## config.mk

```make
export PLATFORM = asap7
export DESIGN_NAME = br_write_arbiter
export DESIGN_NICKNAME = d
export VERILOG_FILES = /design/src/rtl/br_pkg.sv /design/src/rtl/br_req_fifo.sv /design/src/rtl/br_write_arbiter.sv
export SDC_FILE = /design/constraint.sdc
export NUM_CORES = 1
export LEC_CHECK = 0
export BUFFER_PORTS_ARGS = -buffer_cell BUFx2_ASAP7_75t_R
export CORE_UTILIZATION = 40
export CORNER = TC
export DETAILED_ROUTE_END_ITERATION = 16
export GPL_TIMING_DRIVEN = 0
export PLACE_DENSITY_LB_ADDON = 0.05
export SETUP_SLACK_MARGIN = 40.0
export SLEW_MARGIN = 25
export SYNTH_ARGS = -nofsm -noshare
export SYNTH_HDL_FRONTEND = slang
export SYNTH_SLANG_ARGS = --single-unit
export TNS_END_PERCENT = 10
```

## constraint.sdc

```tcl
# times in ps, capacitances in fF
create_clock -name clk -period 695 [get_ports clk]
set_input_delay 34.75 -clock clk [delete_from_list [all_inputs] [get_ports clk]]
set_output_delay 34.75 -clock clk [all_outputs]
set_load 2 [all_outputs]
```

## src/rtl/br_pkg.sv

```systemverilog
`default_nettype none
// ============================================================================
// Module  : br_pkg
// Brief   : Shared widths and the write-request record used by the register
//           bank write arbiter and its per-requester FIFOs.
// Revision: 1.0 - initial release
// ============================================================================
package br_pkg;

    localparam int ADDR_W   = 5;
    localparam int DATA_W   = 32;
    localparam int NUM_REGS = 2 ** ADDR_W;

    // Register $zero: writes to it are consumed without reaching the bank.
    localparam logic [ADDR_W-1:0] REG_ZERO = '0;

    typedef struct packed {
        logic [ADDR_W-1:0] adrs;
        logic [DATA_W-1:0] data;
    } br_wr_t;

endpackage
`default_nettype wire

```

## src/rtl/br_req_fifo.sv

```systemverilog
`default_nettype none
// ============================================================================
// Module  : br_req_fifo
// Brief   : Small synchronous FIFO of write requests. Every slot carries its
//           own valid bit, so the pending-register vector can be built
//           straight from the storage without decoding pointers.
// Revision: 1.0 - initial release
// ============================================================================
module br_req_fifo
    import br_pkg::*;
#(
    parameter int DEPTH = 2
) (
    input  logic                             clk,
    input  logic                             rst_n,
    input  logic                             i_push,
    input  br_wr_t                           i_data,
    input  logic                             i_pop,
    output logic                             o_full,
    output logic                             o_empty,
    output br_wr_t                           o_head,
    output logic [DEPTH-1:0]                 o_entry_vld,
    output logic [DEPTH-1:0][ADDR_W-1:0]     o_entry_adrs
);

    localparam int                 c_PTR_W = (DEPTH > 1) ? $clog2(DEPTH) : 1;
    localparam logic [c_PTR_W-1:0] c_LAST  = c_PTR_W'(DEPTH - 1);

    br_wr_t             r_mem [DEPTH];
    logic [DEPTH-1:0]   r_vld;
    logic [c_PTR_W-1:0] r_wr_ptr;
    logic [c_PTR_W-1:0] r_rd_ptr;

    // Ring pointer advance that also works for non-power-of-two depths.
    function automatic logic [c_PTR_W-1:0] f_next(input logic [c_PTR_W-1:0] p);
        return (p == c_LAST) ? '0 : p + 1'b1;
    endfunction

    // Control state: slot valids and ring pointers. The caller never pushes
    // while full nor pops while empty, so push and pop never hit the same slot.
    always_ff @(posedge clk) begin
        if (!rst_n) begin
            r_vld    <= '0;
            r_wr_ptr <= '0;
            r_rd_ptr <= '0;
        end else begin
            if (i_pop) begin
                r_vld[r_rd_ptr] <= 1'b0;
                r_rd_ptr        <= f_next(r_rd_ptr);
            end
            if (i_push) begin
                r_vld[r_wr_ptr] <= 1'b1;
                r_wr_ptr        <= f_next(r_wr_ptr);
            end
        end
    end

    // Payload storage needs no reset; slot valids qualify every read.
    always_ff @(posedge clk) begin
        if (i_push) begin
            r_mem[r_wr_ptr] <= i_data;
        end
    end

    assign o_full      = &r_vld;
    assign o_empty     = ~|r_vld;
    assign o_head      = r_mem[r_rd_ptr];
    assign o_entry_vld = r_vld;

    generate
        for (genvar gi = 0; gi < DEPTH; gi++) begin : g_entry
            assign o_entry_adrs[gi] = r_mem[gi].adrs;
        end
    endgenerate

endmodule
`default_nettype wire

```

## src/rtl/br_write_arbiter.sv

```systemverilog
`default_nettype none
// ============================================================================
// Module  : br_write_arbiter
// Brief   : Shares the register bank write port between the ALU result (A)
//           and memory load (B) writeback paths. Each path is buffered in a
//           small FIFO; heads are granted round-robin into registered bank
//           write outputs. A pending vector flags registers with a write
//           still queued or on the port.
// Revision: 1.0 - initial release
// ============================================================================
module br_write_arbiter
    import br_pkg::*;
#(
    parameter int DEPTH = 2
) (
    input  logic                clk,
    input  logic                rst_n,
    input  logic                a_valid,
    output logic                a_ready,
    input  logic [ADDR_W-1:0]   a_adrs,
    input  logic [DATA_W-1:0]   a_data,
    input  logic                b_valid,
    output logic                b_ready,
    input  logic [ADDR_W-1:0]   b_adrs,
    input  logic [DATA_W-1:0]   b_data,
    output logic                RegEn,
    output logic [ADDR_W-1:0]   adrsWrite,
    output logic [DATA_W-1:0]   write,
    output logic [NUM_REGS-1:0] pending
);

    logic                         w_a_full, w_a_empty, w_b_full, w_b_empty;
    logic                         w_a_push, w_b_push, w_pop_a, w_pop_b;
    br_wr_t                       w_a_wr, w_b_wr, w_a_head, w_b_head, w_head;
    logic [DEPTH-1:0]             w_a_vld, w_b_vld;
    logic [DEPTH-1:0][ADDR_W-1:0] w_a_adrs, w_b_adrs;
    logic [NUM_REGS-1:0]          w_pending;

    logic                         r_regen;
    logic [ADDR_W-1:0]            r_adrs;
    logic [DATA_W-1:0]            r_data;
    logic                         r_tie_a;   // 1: A wins the next tie

    // Ready depends only on occupancy before any same-cycle pop, so a full
    // FIFO refuses a push even in the cycle its head leaves.
    assign a_ready  = ~w_a_full;
    assign b_ready  = ~w_b_full;
    assign w_a_push = a_valid & ~w_a_full;
    assign w_b_push = b_valid & ~w_b_full;
    assign w_a_wr   = '{adrs: a_adrs, data: a_data};
    assign w_b_wr   = '{adrs: b_adrs, data: b_data};

    // Round-robin grant: a lone non-empty FIFO always wins.
    assign w_pop_a = ~w_a_empty & (w_b_empty | r_tie_a);
    assign w_pop_b = ~w_b_empty & (w_a_empty | ~r_tie_a);
    assign w_head  = w_pop_a ? w_a_head : w_b_head;

    br_req_fifo #(.DEPTH(DEPTH)) u_fifo_a (
        .clk          (clk),
        .rst_n        (rst_n),
        .i_push       (w_a_push),
        .i_data       (w_a_wr),
        .i_pop        (w_pop_a),
        .o_full       (w_a_full),
        .o_empty      (w_a_empty),
        .o_head       (w_a_head),
        .o_entry_vld  (w_a_vld),
        .o_entry_adrs (w_a_adrs)
    );

    br_req_fifo #(.DEPTH(DEPTH)) u_fifo_b (
        .clk          (clk),
        .rst_n        (rst_n),
        .i_push       (w_b_push),
        .i_data       (w_b_wr),
        .i_pop        (w_pop_b),
        .o_full       (w_b_full),
        .o_empty      (w_b_empty),
        .o_head       (w_b_head),
        .o_entry_vld  (w_b_vld),
        .o_entry_adrs (w_b_adrs)
    );

    // Output register: load the granted head; $zero writes are swallowed.
    always_ff @(posedge clk) begin
        if (!rst_n) begin
            r_regen <= 1'b0;
            r_adrs  <= '0;
            r_data  <= '0;
            r_tie_a <= 1'b1;
        end else if (w_pop_a | w_pop_b) begin
            r_regen <= (w_head.adrs != REG_ZERO);
            r_adrs  <= w_head.adrs;
            r_data  <= w_head.data;
            r_tie_a <= w_pop_b;
        end else begin
            r_regen <= 1'b0;
        end
    end

    // Pending vector: every queued destination plus the one on the port.
    always_comb begin
        w_pending = '0;
        for (int i = 0; i < DEPTH; i++) begin
            if (w_a_vld[i]) w_pending[w_a_adrs[i]] = 1'b1;
            if (w_b_vld[i]) w_pending[w_b_adrs[i]] = 1'b1;
        end
        if (r_regen) w_pending[r_adrs] = 1'b1;
        w_pending[0] = 1'b0;
    end

    assign RegEn     = r_regen;
    assign adrsWrite = r_adrs;
    assign write     = r_data;
    assign pending   = w_pending;

endmodule
`default_nettype wire
```

# == Yosys cells after proc, flatten, opt, wreduce, memory -nomap -nowiden ==
# Memory sizes are Yosys's and may differ from the RTL's. A register that Yosys moved wholly into a read port is not among the register bits.
# Index checks and enable logic that the tools add are counted.
# word_totals
reg_bits,47
mem_bits_rw,148
out_inout_bits,72
word_cells,113
mem_count,2
# memory_table
memory,words,width,read_ports,rd_clocked_by_memory_dff,write_ports,line_no,text
u_fifo_a.r_mem,2,37,3,1,1,br_req_fifo.sv:29,br_wr_t r_mem [DEPTH];
u_fifo_b.r_mem,2,37,3,1,1,br_req_fifo.sv:29,
# classes
n_addsub,4
magnitude_cmp,18
mux,42
bitwise,20
n_reduce_logical,17
# op_table
op,n
$mux 32,5
$or 32x32->32,4
$mux 37,1
$lt 5x6->1 const B,5
$demux 1 s5,5
$ge 5x1->1 const B,5
$mux 1,21
$mux 2,6
$logic_and 1x1->1,9
$lt 1x2->1 const B,4
$reduce_and 2->1,3
$reduce_bool 5->1,1
$add 1x1->1 const B,4
$and 1x1->1,4
$and 2x2->2,2
$demux 1 s1,4
$ge 1x1->1 const B,4
$not 2->2,2
$or 2x2->2,2
$reduce_or 2->1,2
$not 1->1,3
$or 1x1->1,3
$logic_not 1->1,2

# == Depth between registers and ports, before layout ==
# Gate-level depths: netlist of run 1.
# An unclocked memory read counts as a cell.
# depth
ltp_word,14
mapped_depth,8
ltp_nobuf,5

# == By module ==
# A second synthesis of run 1 with hierarchy kept.
# unflattened
hier_cells,1242
area_unflattened_um2,154.213
# modules_own_cells
mod,instances,cells_each,area_per_inst_um2,seq_area_each_um2
br_write_arbiter,1,440,51.424,11.372
br_req_fifo (u_fifo_a),1,401,51.409,23.036
br_req_fifo (u_fifo_b),1,401,51.380,23.036

# == Least setup slack after synthesis of run 1 ==
# No wires, ideal clock.
# synth_path
kind,reg-to-reg
from,"register u_fifo_a.r_vld[1], in the netlist u_fifo_a.o_entry_vld[1]"
to,"register r_regen, in the netlist RegEn"
arrival_time_ps,234.9
required_time_ps,675.3
slack_ps,440.4
stages_incl_launch_ff,7
path_buffers,2
path_cell_list,DFFHQNx1 -> AND2x4 -> AOI21x1 -> BUFx2 -> BUFx2 -> AO21x1 -> OA31x2
# synth_between
elab_chain_cells,6
word_cells_on_any_way,9
cone_classes,1 x mux; 4 x bitwise; 4 x reduce/logical
# synth_lines
item,line_no,text
start: declaration,br_req_fifo.sv:30,logic [DEPTH-1:0] r_vld;
start signal: assignment,br_req_fifo.sv:43,r_vld <= '0;
start signal: indexed assignment,br_req_fifo.sv:48,r_vld[r_rd_ptr] <= 1'b0;
start signal: indexed assignment,br_req_fifo.sv:52,r_vld[r_wr_ptr] <= 1'b1;
$reduce_or 2->1 (*),br_req_fifo.sv:66,assign o_empty = ~|r_vld;
$logic_not 1->1,br_req_fifo.sv:66,
$or 1x1->1,br_write_arbiter.sv:55,assign w_pop_b = ~w_b_empty & (w_a_empty | ~r_tie_a);
$and 1x1->1,br_write_arbiter.sv:55,
$or 1x1->1,br_write_arbiter.sv:91,end else if (w_pop_a | w_pop_b) begin
$reduce_and 2->1 (no line),-,
end signal: assignment,br_write_arbiter.sv:92,r_regen <= (w_head.adrs != REG_ZERO);
end: declaration,br_write_arbiter.sv:39,logic r_regen;
# Mark *: on every way between the ends. The rest lies on a longest branch, timed or not.
# A chain may end at the register's enable or synchronous reset.

# == Worst setup path in the final report of run 1 ==
# layout_path
from,"register u_fifo_a.r_vld[1], in the netlist u_fifo_a.o_entry_vld[1]"
to,output pending[26]
# layout_between
elab_chain_cells,5
# layout_lines
item,line_no,text
$mux 32 (*),br_write_arbiter.sv:105,if (w_a_vld[i]) w_pending[w_a_adrs[i]] = 1'b1;
$or 32x32->32 (no line),-,
$mux 32 (*),br_write_arbiter.sv:106,if (w_b_vld[i]) w_pending[w_b_adrs[i]] = 1'b1;
$or 32x32->32 (no line),-,
$mux 32 (*),br_write_arbiter.sv:108,if (r_regen) w_pending[r_adrs] = 1'b1;
end: declaration,br_write_arbiter.sv:29,output logic [NUM_REGS-1:0] pending
# Marks and branches as above.

==> key figures, run 1 <==
Clock network
  • CTS max path bufs: 2
  • Num Clock Sinks: about 200
  • CTS tree: done
  • Clk slew on worst S/H paths: 19 ps
  • H-tree levels: 4
  • Num CTS Buffers: 17
  • Root Driver: BUFx4
  • Clock Latency Late Sink: 89 ps
  • Setup Buffers After CTS: 0

GRT
  • Global route hottest layer: M2
  • Vias in the first global route: 11,100
  • Largest net degree at the start of global routing: 18
  • GR Overflow Total: 0
  • GR Util All Layers: 11.0%
  • GRT M2 Usage: 24.3%
  • M4 usage: 2.77%
  • M3 usage: a little under a quarter
  • First-pass GRT wire length: just under 6000 um

Placed design
  • Post-Place Setup Slack: 401 ps
  • Placer Congestion: 0.595
  • Post-DP HPWL: 2910 um
  • PortBufs: 148

Critical path
  • CP top delay family: compound AO/OA/AOI/OAI gates
  • Critical path origin: u_fifo_a.o_entry_vld[1]
  • Crit path kind: reg -> out
  • Worst Path Max Fanout: 8
  • Max stage delay on crit path: 79 ps
  • CP max stage cell: DFFHQNx1
  • R2R Setup Slk: 394 ps
  • CP cell instances: INVx1, AND3x1, AO22x1, AO21x1, AO221x1, BUFx2
  • Setup crit end kind: output pin
  • Worst r2r path cells: 6
  • Worst r2r src: u_fifo_b.o_entry_vld[1]
  • Critical path depth in cells: 6
  • Crit path to: pending[26]
  • CP required: 660 ps
  • RR Endpoint: write[4]
  • CP startpoint kind: flip-flop
  • Buffers & Inverters on Critical Path: 2
  • Worst EP arrival: 351 ps

Timing
  • Final Hold Vio Count: 0
  • RSZ-0062 raised after global routing: false
  • Hold slack: about 3 ps
  • Slew @ Worst Pin: between 70 and 80 ps
  • # setup viols final: 0
  • Fin crit period: 386 ps
  • Skew final: 6.21 ps
  • Worst setup margin: 309 ps
  • Max Slew Vio Count: 0
  • Fmax achieved: 2590 MHz
  • Relative slew margins: 77.5%
  • Setup TNS: 0 ps
  • Final Cycle Share: 55.5%

Cells and area
  • Share of post-route cells with drive strength above 1: 45.7%
  • # diodes: 0
  • Final core occ: between 50% and 60%
  • Nets: 1,613
  • Area growth syn-to-layout: 26.3%

Synth
  • Library cells used by synthesis: 30
  • Register area share after synthesis: 40.4%
  • Syn_area_per_cell: between 0.1 and 0.15 sq um
  • Post-Syn Instances: 1,146
  • Post-Syn Area: 142 sq um
  • Main flop type after synthesis: DFFHQNx1
  • Synth Net Count: 1,224
  • Asr flop ratio synth: 0%
  • #FFs+latches synth: roughly 200
  • Warnings from Yosys: 1

Min path
  • Hold Crit Depth: 4
  • Hold Path Class: in -> reg

Run
  • Maxcap violations: 0

Floorplan
  • Chip height: 20.9 um
  • Top Ports: 150
  • Cell Rows: 69
  • Die Width: 20.9 um
  • Initial Util: 40.7%
  • Die ar.: approximately 440 sq um
  • Core ar.: 350 sq um

Routing
  • M2 wire length: approximately 1600 um
  • Via total after detailed routing: 11,800
  • Vias per cell: approximately 7
  • DR pass1 iterations: 4
  • Final wirelength: 3940 um
  • Post-route ant nets: 0
  • DRC errors left: 0
  • Drt wl/cell: ~2.3 um
  • Length of routed M4 wiring: 265 um
  • M3 wire length: 1990 um
  • Iter 0 DRT Violations: 251

Power
  • Total Power: 1120 uW
  • Pwr Density: ~6300 nW/um^2
  • Maximum vdd ir drop: approximately 2000 uV
  • Pleak: approximately 0.16 uW

Status
  • Status: completed
[per-layer routing]
metal | share of wire (%) | up-vias
M2 | 40 | 6417
M6 | 0 | 0
M5 | 2.5 | 0
M1 | - | 4704
M7 | 0 | -
M3 | 50 | 583
M4 | 6.7 | 107
[tightest hold or removal path: stages]
cell	delay [ps]
BUFx2	16
BUFx2	18
AND2x2	19
AO21x1	17
[layout by cell type, fill, tap and decap left out, drive strengths merged, types with 31 or more instances in the layout]
master and n:
DFFHQN 197, AO21 181, NAND2 79, NOR2 80, OA21 45, AND3 75, INV 142, AO221 31
OA211 70, AND2 83, BUF 469
[layout make-up]
cell class	instances	area [sq um]
fillers	2058	170
multi-input cells	738	72.4
flip-flops and latches	197	57.4
repair buffers	370	27.0
plain buffers	76	6.56
inverters	134	5.88
clock buffers	23	5.44
well taps	138	4.02
clock inverters	9	1.05
tie cells	1	0.0437
[synth_stat cells (2+ instances only)]
cell type  count  share of area [%]
OA22x2        16                1.6
NAND2x2        3               0.31
OR2x2          3               0.18
INVx1        133                4.1
OA211x2       70                5.7
BUFx6f        12                1.2
OR4x1          3               0.22
NOR2x1        79                4.9
AND4x1         9               0.65
AND3x1        75                4.6
AO222x2        3               0.37
AO221x1       31                3.2
DFFHQNx1     197                 40
NAND2x1       76                4.7
OA21x2        45                3.2
OR3x1         24                1.5
AO21x1       180                 11
BUFx3          7               0.43
BUFx2         56                2.9
AOI21x1        5               0.41
AND2x2        82                5.0
XNOR2x2        2               0.23
AO22x1        28                2.6
[report_power, final]
group	switching, uW	leakage (uW)	internal, uW
registers	35.8	0.0450	431
clock network	133	0.00935	173
logic	174	0.107	178
[cell families (layout without fill, tap and decap cells)]
kind of cell           count (synthesis)  in the layout  synth area share, %
flip-flops                           197            197                 40.4
other                                  1              1               0.0307
AO/OA/AOI/OAI                        380            380                 28.4
XOR/XNOR                               2              2                0.225
AND/OR/NAND/NOR                      356            356                 22.2
buffers and inverters                210            612                 8.74
[worst min path at each step]
| stage | slack [ps] | endpoint | startpoint |
|---|---|---|---|
| 2_1_floorplan | 43 | u_fifo_a.r_mem[0][0] | a_data[0] |
| 3_3_place_gp | 61 | u_fifo_a.r_mem[0][4] | a_data[4] |
| 3_5_place_dp | 61 | u_fifo_b.r_mem[0][14] | b_data[14] |
| 4_1_cts | 0.009 | u_fifo_b.r_mem[0][3] | b_data[3] |
| 5_1_grt | 0.1 | u_fifo_a.r_mem[0][34] | a_adrs[2] |
| 6_report | 3 | u_fifo_b.r_mem[1][33] | b_adrs[1] |
[metrics by stage]
step / area (sq um) / cells
6_report: 180 / 1686
5_1_grt: 180 / 1686
4_1_cts: 179 / 1669
3_5_place_dp: 157 / 1432
3_3_place_gp: 157 / 1432
2_1_floorplan: 142 / 1146
[flip-flops by register name, indices dropped and copies added (netlist names), 2 cells and up, named ones only]
name and flops:
u_fifo_a.o_entry_vld 2, u_fifo_b.o_entry_vld 2, write 32, u_fifo_a.r_mem 74, adrsWrite 5, u_fifo_b.r_mem 74
[timing repair]
action                                  in CTS  in global routing
endpoints found under the setup margin       0                  0
gates resized for setup                      0                  0
hold buffers                               205                 17
endpoints found under the hold margin      151                 19
No activity file was read; power rests on OpenSTA's default activity.
==> run 2, diff against run 1 <==
==> constraint.sdc (replaced) <==
# times in ps, capacitances in fF
create_clock -name clk -period 342 [get_ports clk]
set_input_delay 17.1 -clock clk [delete_from_list [all_inputs] [get_ports clk]]
set_output_delay 17.1 -clock clk [all_outputs]
set_load 2 [all_outputs]
==> run 2 against run 1 <==
Via count increased by 4.4%; global-route usage increased by 0.27 points; register-to-register slack got worse by 360 ps; clock power increased by 100%; clock skew increased by 0.49 ps; sequential share of layout area decreased by 1.6 points; critical endpoint is now pending[1].
==> key figures, run 2 (synthesized netlist as in run 1, its figures left out) <==
Status
  • Status: completed

Critical path
  • CP startpoint kind: flip-flop
  • Setup crit end kind: output pin
  • Worst EP arrival: about 310 ps
  • Worst Path Max Fanout: 8
  • Crit path kind: reg -> out
  • CP required: 325 ps

Timing
  • Fmax achieved: 3040 MHz
  • Relative slew margins: between 70% and 80%
  • RSZ-0062 raised after global routing: true
  • Skew final: 6.70 ps
  • Max Slew Vio Count: 0
  • Slew @ Worst Pin: approximately 73 ps
  • Worst setup margin: 13.5 ps
  • # setup viols final: 0
  • Setup TNS: 0 ps
  • Hold slack: 3.91 ps
  • Final Hold Vio Count: 0
  • Fin crit period: 328 ps
  • Final Cycle Share: 96.0%

Floorplan
  • Core ar.: 350 sq um
  • Initial Util: 40.7%
  • Die ar.: 435 sq um
  • Cell Rows: 69
  • Top Ports: 150
  • Die Width: between 20 and 25 um
  • Chip height: roughly 21 um

Power
  • Maximum vdd ir drop: 4140 uV
  • Pwr Density: 12,400 nW/um^2
  • Pleak: 0.174 uW

Routing
  • M2 wire length: 1600 um
  • M3 wire length: 2080 um
  • Post-route ant nets: 0
  • Final wirelength: 4050 um
  • DR pass1 iterations: 4
  • Length of routed M4 wiring: around 280 um
  • Vias per cell: 6.86
  • DRC errors left: 0
  • Via total after detailed routing: 12,300
  • Iter 0 DRT Violations: between 200 and 250
  • Drt wl/cell: 2.25 um

Clock network
  • Clk slew on worst S/H paths: 18 ps
  • CTS max path bufs: 2
  • H-tree levels: 4
  • Num CTS Buffers: 17
  • Root Driver: BUFx4
  • Num Clock Sinks: 197
  • CTS tree: done
  • Clock Latency Late Sink: 89 ps

Cells and area
  • Commonest non-fill, non-tap cell in the layout: BUFx2
  • Final core occ: a little over half
  • Nets: 1,723
  • Area growth syn-to-layout: 33.3%
  • # diodes: 0
  • Fin area: about 190 sq um
  • Share of post-route cells with drive strength above 1: roughly 52%
  • Most frequent cells in the layout: 499 x BUFx2, 192 x DFFHQNx1, 180 x AO21x1
  • Fill cell count: between 2,000 and 2,500

GRT
  • GR Util All Layers: 11.2%
  • First-pass GRT wire length: 6110 um
  • Largest net degree at the start of global routing: 18
  • GR Overflow Total: 0
  • Vias in the first global route: 11,700

Placed design
  • Post-DP HPWL: ~2900 um
  • Post-Place Setup Slack: 48.0 ps
  • PortBufs: 148
  • Dpl cell area: 157 sq um
  • Placer Congestion: 0.595

Run
  • Maxcap violations: 0

Min path
  • Hold Path Class: in -> reg
[run 2: timing repair]
action	CTS	global route
endpoints found under the hold margin	164	5
resized for setup	46	21
setup buffers	23	6
pin swaps	1	0
hold buffers	298	5
setup endpoints to repair	31	67
[run 2: layer usage]
metal	share of wire [%]	global-route usage (%)
M3	51	24.8
M2	39	24.6
M7	0	0
M6	0	0
M4	6.8	2.58
M5	2.2	2.16
[run 2: worst max-delay path, cell delays in order (launching register included)]
cell	delay [ps]
DFFHQNx1	62
INVx1	22
AND3x1	40
AO22x1	36
OR4x1	39
BUFx2	24
[run 2: final timing paths]
kind,startpoint,slack (ps),end,depth (start not counted)
max,u_fifo_b.r_mem[1][32],14,pending[1],5
min,a_adrs[1],4,u_fifo_a.r_mem[1][33],5
max reg2reg,u_fifo_b.o_entry_vld[1],33,write[4],7
min reg2reg,u_fifo_a.r_mem[1][22],65,u_fifo_a.r_mem[1][22],2
[run 2: final cells by class]
class / instances / area [sq um] / area share, %
inverter: 134 / 6.20 / 3.27
tap: 138 / 4.02 / 2.12
multi-input combinational: 738 / 73.1 / 38.5
clock inverter: 9 / 1.05 / 0.554
buffer: 76 / 6.88 / 3.63
clock buffer: 23 / 5.44 / 2.87
timing repair buffer: 480 / 35.4 / 18.7
sequential: 197 / 57.5 / 30.3
tie: 1 / 0.0437 / 0.0231
[run 2: stage by stage]
stage,instances,power (uW)
after global placement,1432,1620
after detailed placement,1432,1630
after CTS,1785,2350
final,1796,2350
after floorplan,1146,1480
after global routing,1796,2420
[run 2: report_power, final]
| group | total (uW) | internal, uW | leakage, uW | switching, uW |
|---|---|---|---|---|
| sequential | 944 | 877 | 0.0453 | 67.5 |
| clock | 623 | 352 | 0.00935 | 271 |
| combinational | 783 | 407 | 0.119 | 376 |
| total | 2350 | 1640 | 0.174 | 714 |
==> run 3, diff against run 2 <==
--- a/config.mk
+++ b/config.mk
@@ -5,8 +5,9 @@
 export SDC_FILE = /design/constraint.sdc
 export NUM_CORES = 1
 export LEC_CHECK = 0
+export ABC_CLOCK_PERIOD_IN_PS = 342
 export BUFFER_PORTS_ARGS = -buffer_cell BUFx2_ASAP7_75t_R
-export CORE_UTILIZATION = 40
+export CORE_UTILIZATION = 30
 export CORNER = TC
 export DETAILED_ROUTE_END_ITERATION = 16
 export GPL_TIMING_DRIVEN = 0
==> run 3 against run 2 <==
Fmax grew 3.2%; sequential share of layout area grew 0.59 points; count of clock-buffer cells in the layout is 6 higher; critical path depth is 1 higher; worst setup slack better by 10 ps; sequential cell count unchanged; wire length grew 8.1%; clock skew up 0.35 ps; non-clock buffer count shrank 69; total power is 2.5% higher; utilization decreased by 14 points; cell count shrank 2.7%; critical endpoint is now pending[22].
==> key figures, run 3 (synthesized netlist as in run 1, its figures left out) <==
Status
  • Status: completed

Power
  • Pleak: about 0.17 uW
  • Pint: 1690 uW
  • Switch share: 29.7%
  • Pwr Density: between 10,000 and 15,000 nW/um^2
  • Flop pwr share: 39.4%
  • Clk pwr share: 28.1%
  • Comb power frac: between 30% and 40%
  • Maximum vdd ir drop: between 5000 and 6000 uV
  • Switch Pwr: roughly 710 uW

Critical path
  • Buffers & Inverters on Critical Path: 2
  • Worst EP arrival: 301 ps
  • CP required: ~320 ps
  • CP top delay family: compound AO/OA/AOI/OAI gates
  • CP cell instances: INVx1, AND3x4, AO22x1, AO21x1, AO221x1, BUFx3
  • CP max stage cell: DFFHQNx1
  • R2R Setup Slk: 45 ps
  • Worst r2r path cells: 7
  • Setup crit end kind: output pin
  • Critical path depth in cells: 6
  • Crit path kind: reg -> out
  • Max stage delay on crit path: 66 ps
  • Worst Path Max Fanout: 5
  • CP startpoint kind: flip-flop

Placed design
  • PortBufs: 148
  • Placer Congestion: 0.552
  • Post-DP HPWL: about 3200 um
  • Dpl cell area: 158 sq um

GRT
  • First-pass GRT wire length: 6420 um
  • GR Util All Layers: 9.31%
  • Largest net degree at the start of global routing: 17
  • GR Overflow Total: 0
  • Vias in the first global route: 11,300

Floorplan
  • Die ar.: about 570 sq um
  • Die Width: 23.8 um
  • Initial Util: 30.4%
  • Top Ports: 150
  • Cell Rows: 80
  • Core ar.: 469 sq um
  • Chip height: between 20 and 25 um

Clock network
  • CTS max path bufs: 2
  • Root Driver: BUFx8
  • Clock Latency Late Sink: 81 ps
  • CTS tree: done
  • Num Clock Sinks: 197
  • Num CTS Buffers: 17
  • Clk slew on worst S/H paths: 17 ps
  • H-tree levels: 4

Timing
  • Slew @ Worst Pin: a little over 70 ps
  • Relative slew margins: 77.6%
  • # setup viols final: 0
  • Final Hold Vio Count: 0
  • Fmax achieved: 3140 MHz
  • Final Cycle Share: between 90 and 100%
  • Setup TNS: 0 ps
  • Fin crit period: 318 ps
  • RSZ-0062 raised after global routing: true
  • Max Slew Vio Count: 0
  • Skew final: 7.05 ps

Min path
  • Hold Crit Depth: 6
  • Hold Path Class: in -> reg

Cells and area
  • # diodes: 0
  • Nets: 1,654
  • Share of post-route cells with drive strength above 1: 50.2%
  • Commonest non-fill, non-tap cell in the layout: BUFx2
  • Fill cell count: 2,599
  • Register area: between 50 and 60 sq um
  • Multi-input logic area: around 73 sq um
  • Fin area: ~190 sq um
  • Most frequent cells in the layout: 431 x BUFx2, 190 x DFFHQNx1, 180 x AO21x1
  • Area growth syn-to-layout: 30.8%

Routing
  • DRC errors left: 0
  • Drt wl/cell: 2.50 um
  • DR pass1 iterations: 4
  • Iter 0 DRT Violations: 236
  • Vias per cell: 6.85
  • Final wirelength: between 4000 and 5000 um
  • Via total after detailed routing: between 10,000 and 15,000
  • Post-route ant nets: 0

Run
  • Maxcap violations: 0
-- run 3: changes by cell type in the layout (fill, tap and decap cells not counted), moves of 3 or more --
| cell | previous run | this run |
|---|---|---|
| BUFx6f | 16 | 19 |
| BUFx2 | 499 | 431 |
| BUFx16f | 0 | 16 |
| INVx5 | 5 | 1 |
| BUFx10 | 17 | 1 |
| BUFx3 | 40 | 43 |
| INVx3 | 4 | 0 |
| BUFx24 | 4 | 1 |
-- run 3: area by class of cell --
class	instances	area share (%)
plain buffers	76	3.72
clock buffers	29	3.66
clock inverters	1	0.0548
inverters	134	3.31
multi-input cells	738	39.4
flip-flops and latches	197	30.9
well taps	160	2.51
tie cells	1	0.0235
repair buffers	411	16.5
-- run 3: power groups by stage --
stage	Combinational, uW	Sequential (uW)	Clock [uW]
after detailed placement	664	975	0
final	783	950	676
after floorplan	517	967	0
after global placement	664	975	0
after global routing	826	955	708
after CTS	783	950	687
-- run 3: through the flow --
| step | power, uW | instances | setup slack (ps) | hold WS (ps) | utilization, % |
|---|---|---|---|---|---|
| floorplan | 1480 | 1146 | 87.4 | 25.3 | - |
| global placement | 1640 | 1454 | 48.6 | 43.5 | 33.6 |
| detailed placement | 1640 | 1454 | 48.6 | 43.5 | 33.6 |
| CTS | 2420 | 1743 | 21.4 | 1.49 | 39.6 |
| global route | 2490 | 1747 | 11.9 | 2.82 | 39.7 |
| finish | 2410 | 1747 | 23.6 | 4.45 | 39.7 |
-- run 3: tightest hold or removal path, delay by kind of cell --
| family | cells | cell delay [ps] |
|---|---|---|
| AOI/OAI and AO/OA | 1 | 15 |
| and+or+nand+nor | 1 | 8 |
| buffers and inverters | 4 | 59 |
-- run 3: path summary, 6_finish.rpt --
kind	endpoint	from
hold / removal	u_fifo_a.r_mem[0][3]	a_data[3]
setup / recovery	pending[22]	u_fifo_b.r_mem[0][33]
hold reg to reg	u_fifo_a.r_mem[1][20]	u_fifo_a.r_mem[1][20]
setup reg to reg	RegEn	u_fifo_a.o_entry_vld[1]
-- run 3: per-layer routing --
metal / part of all wire (%) / GRT usage (%) / up-vias / wire, um
M7: 0 / 0 / - / 0
M6: 0 / 0 / 0 / 0
M5: 2.1 / 1.92 / 0 / 94
M4: 5.4 / 1.95 / 80 / 236
M3: 51 / 19.8 / 505 / 2210
M2: 42 / 21.4 / 6593 / 1830
M1: - / - / 4784 / -
-- run 3: repair_timing --
| item | CTS | global route |
|---|---|---|
| hold buffers | 227 | 0 |
| pin swaps | 1 | 0 |
| resized for setup | 60 | 8 |
| setup endpoints to repair | 31 | 45 |
| hold endpoints to repair | 152 | 0 |
| setup buffers | 32 | 4 |
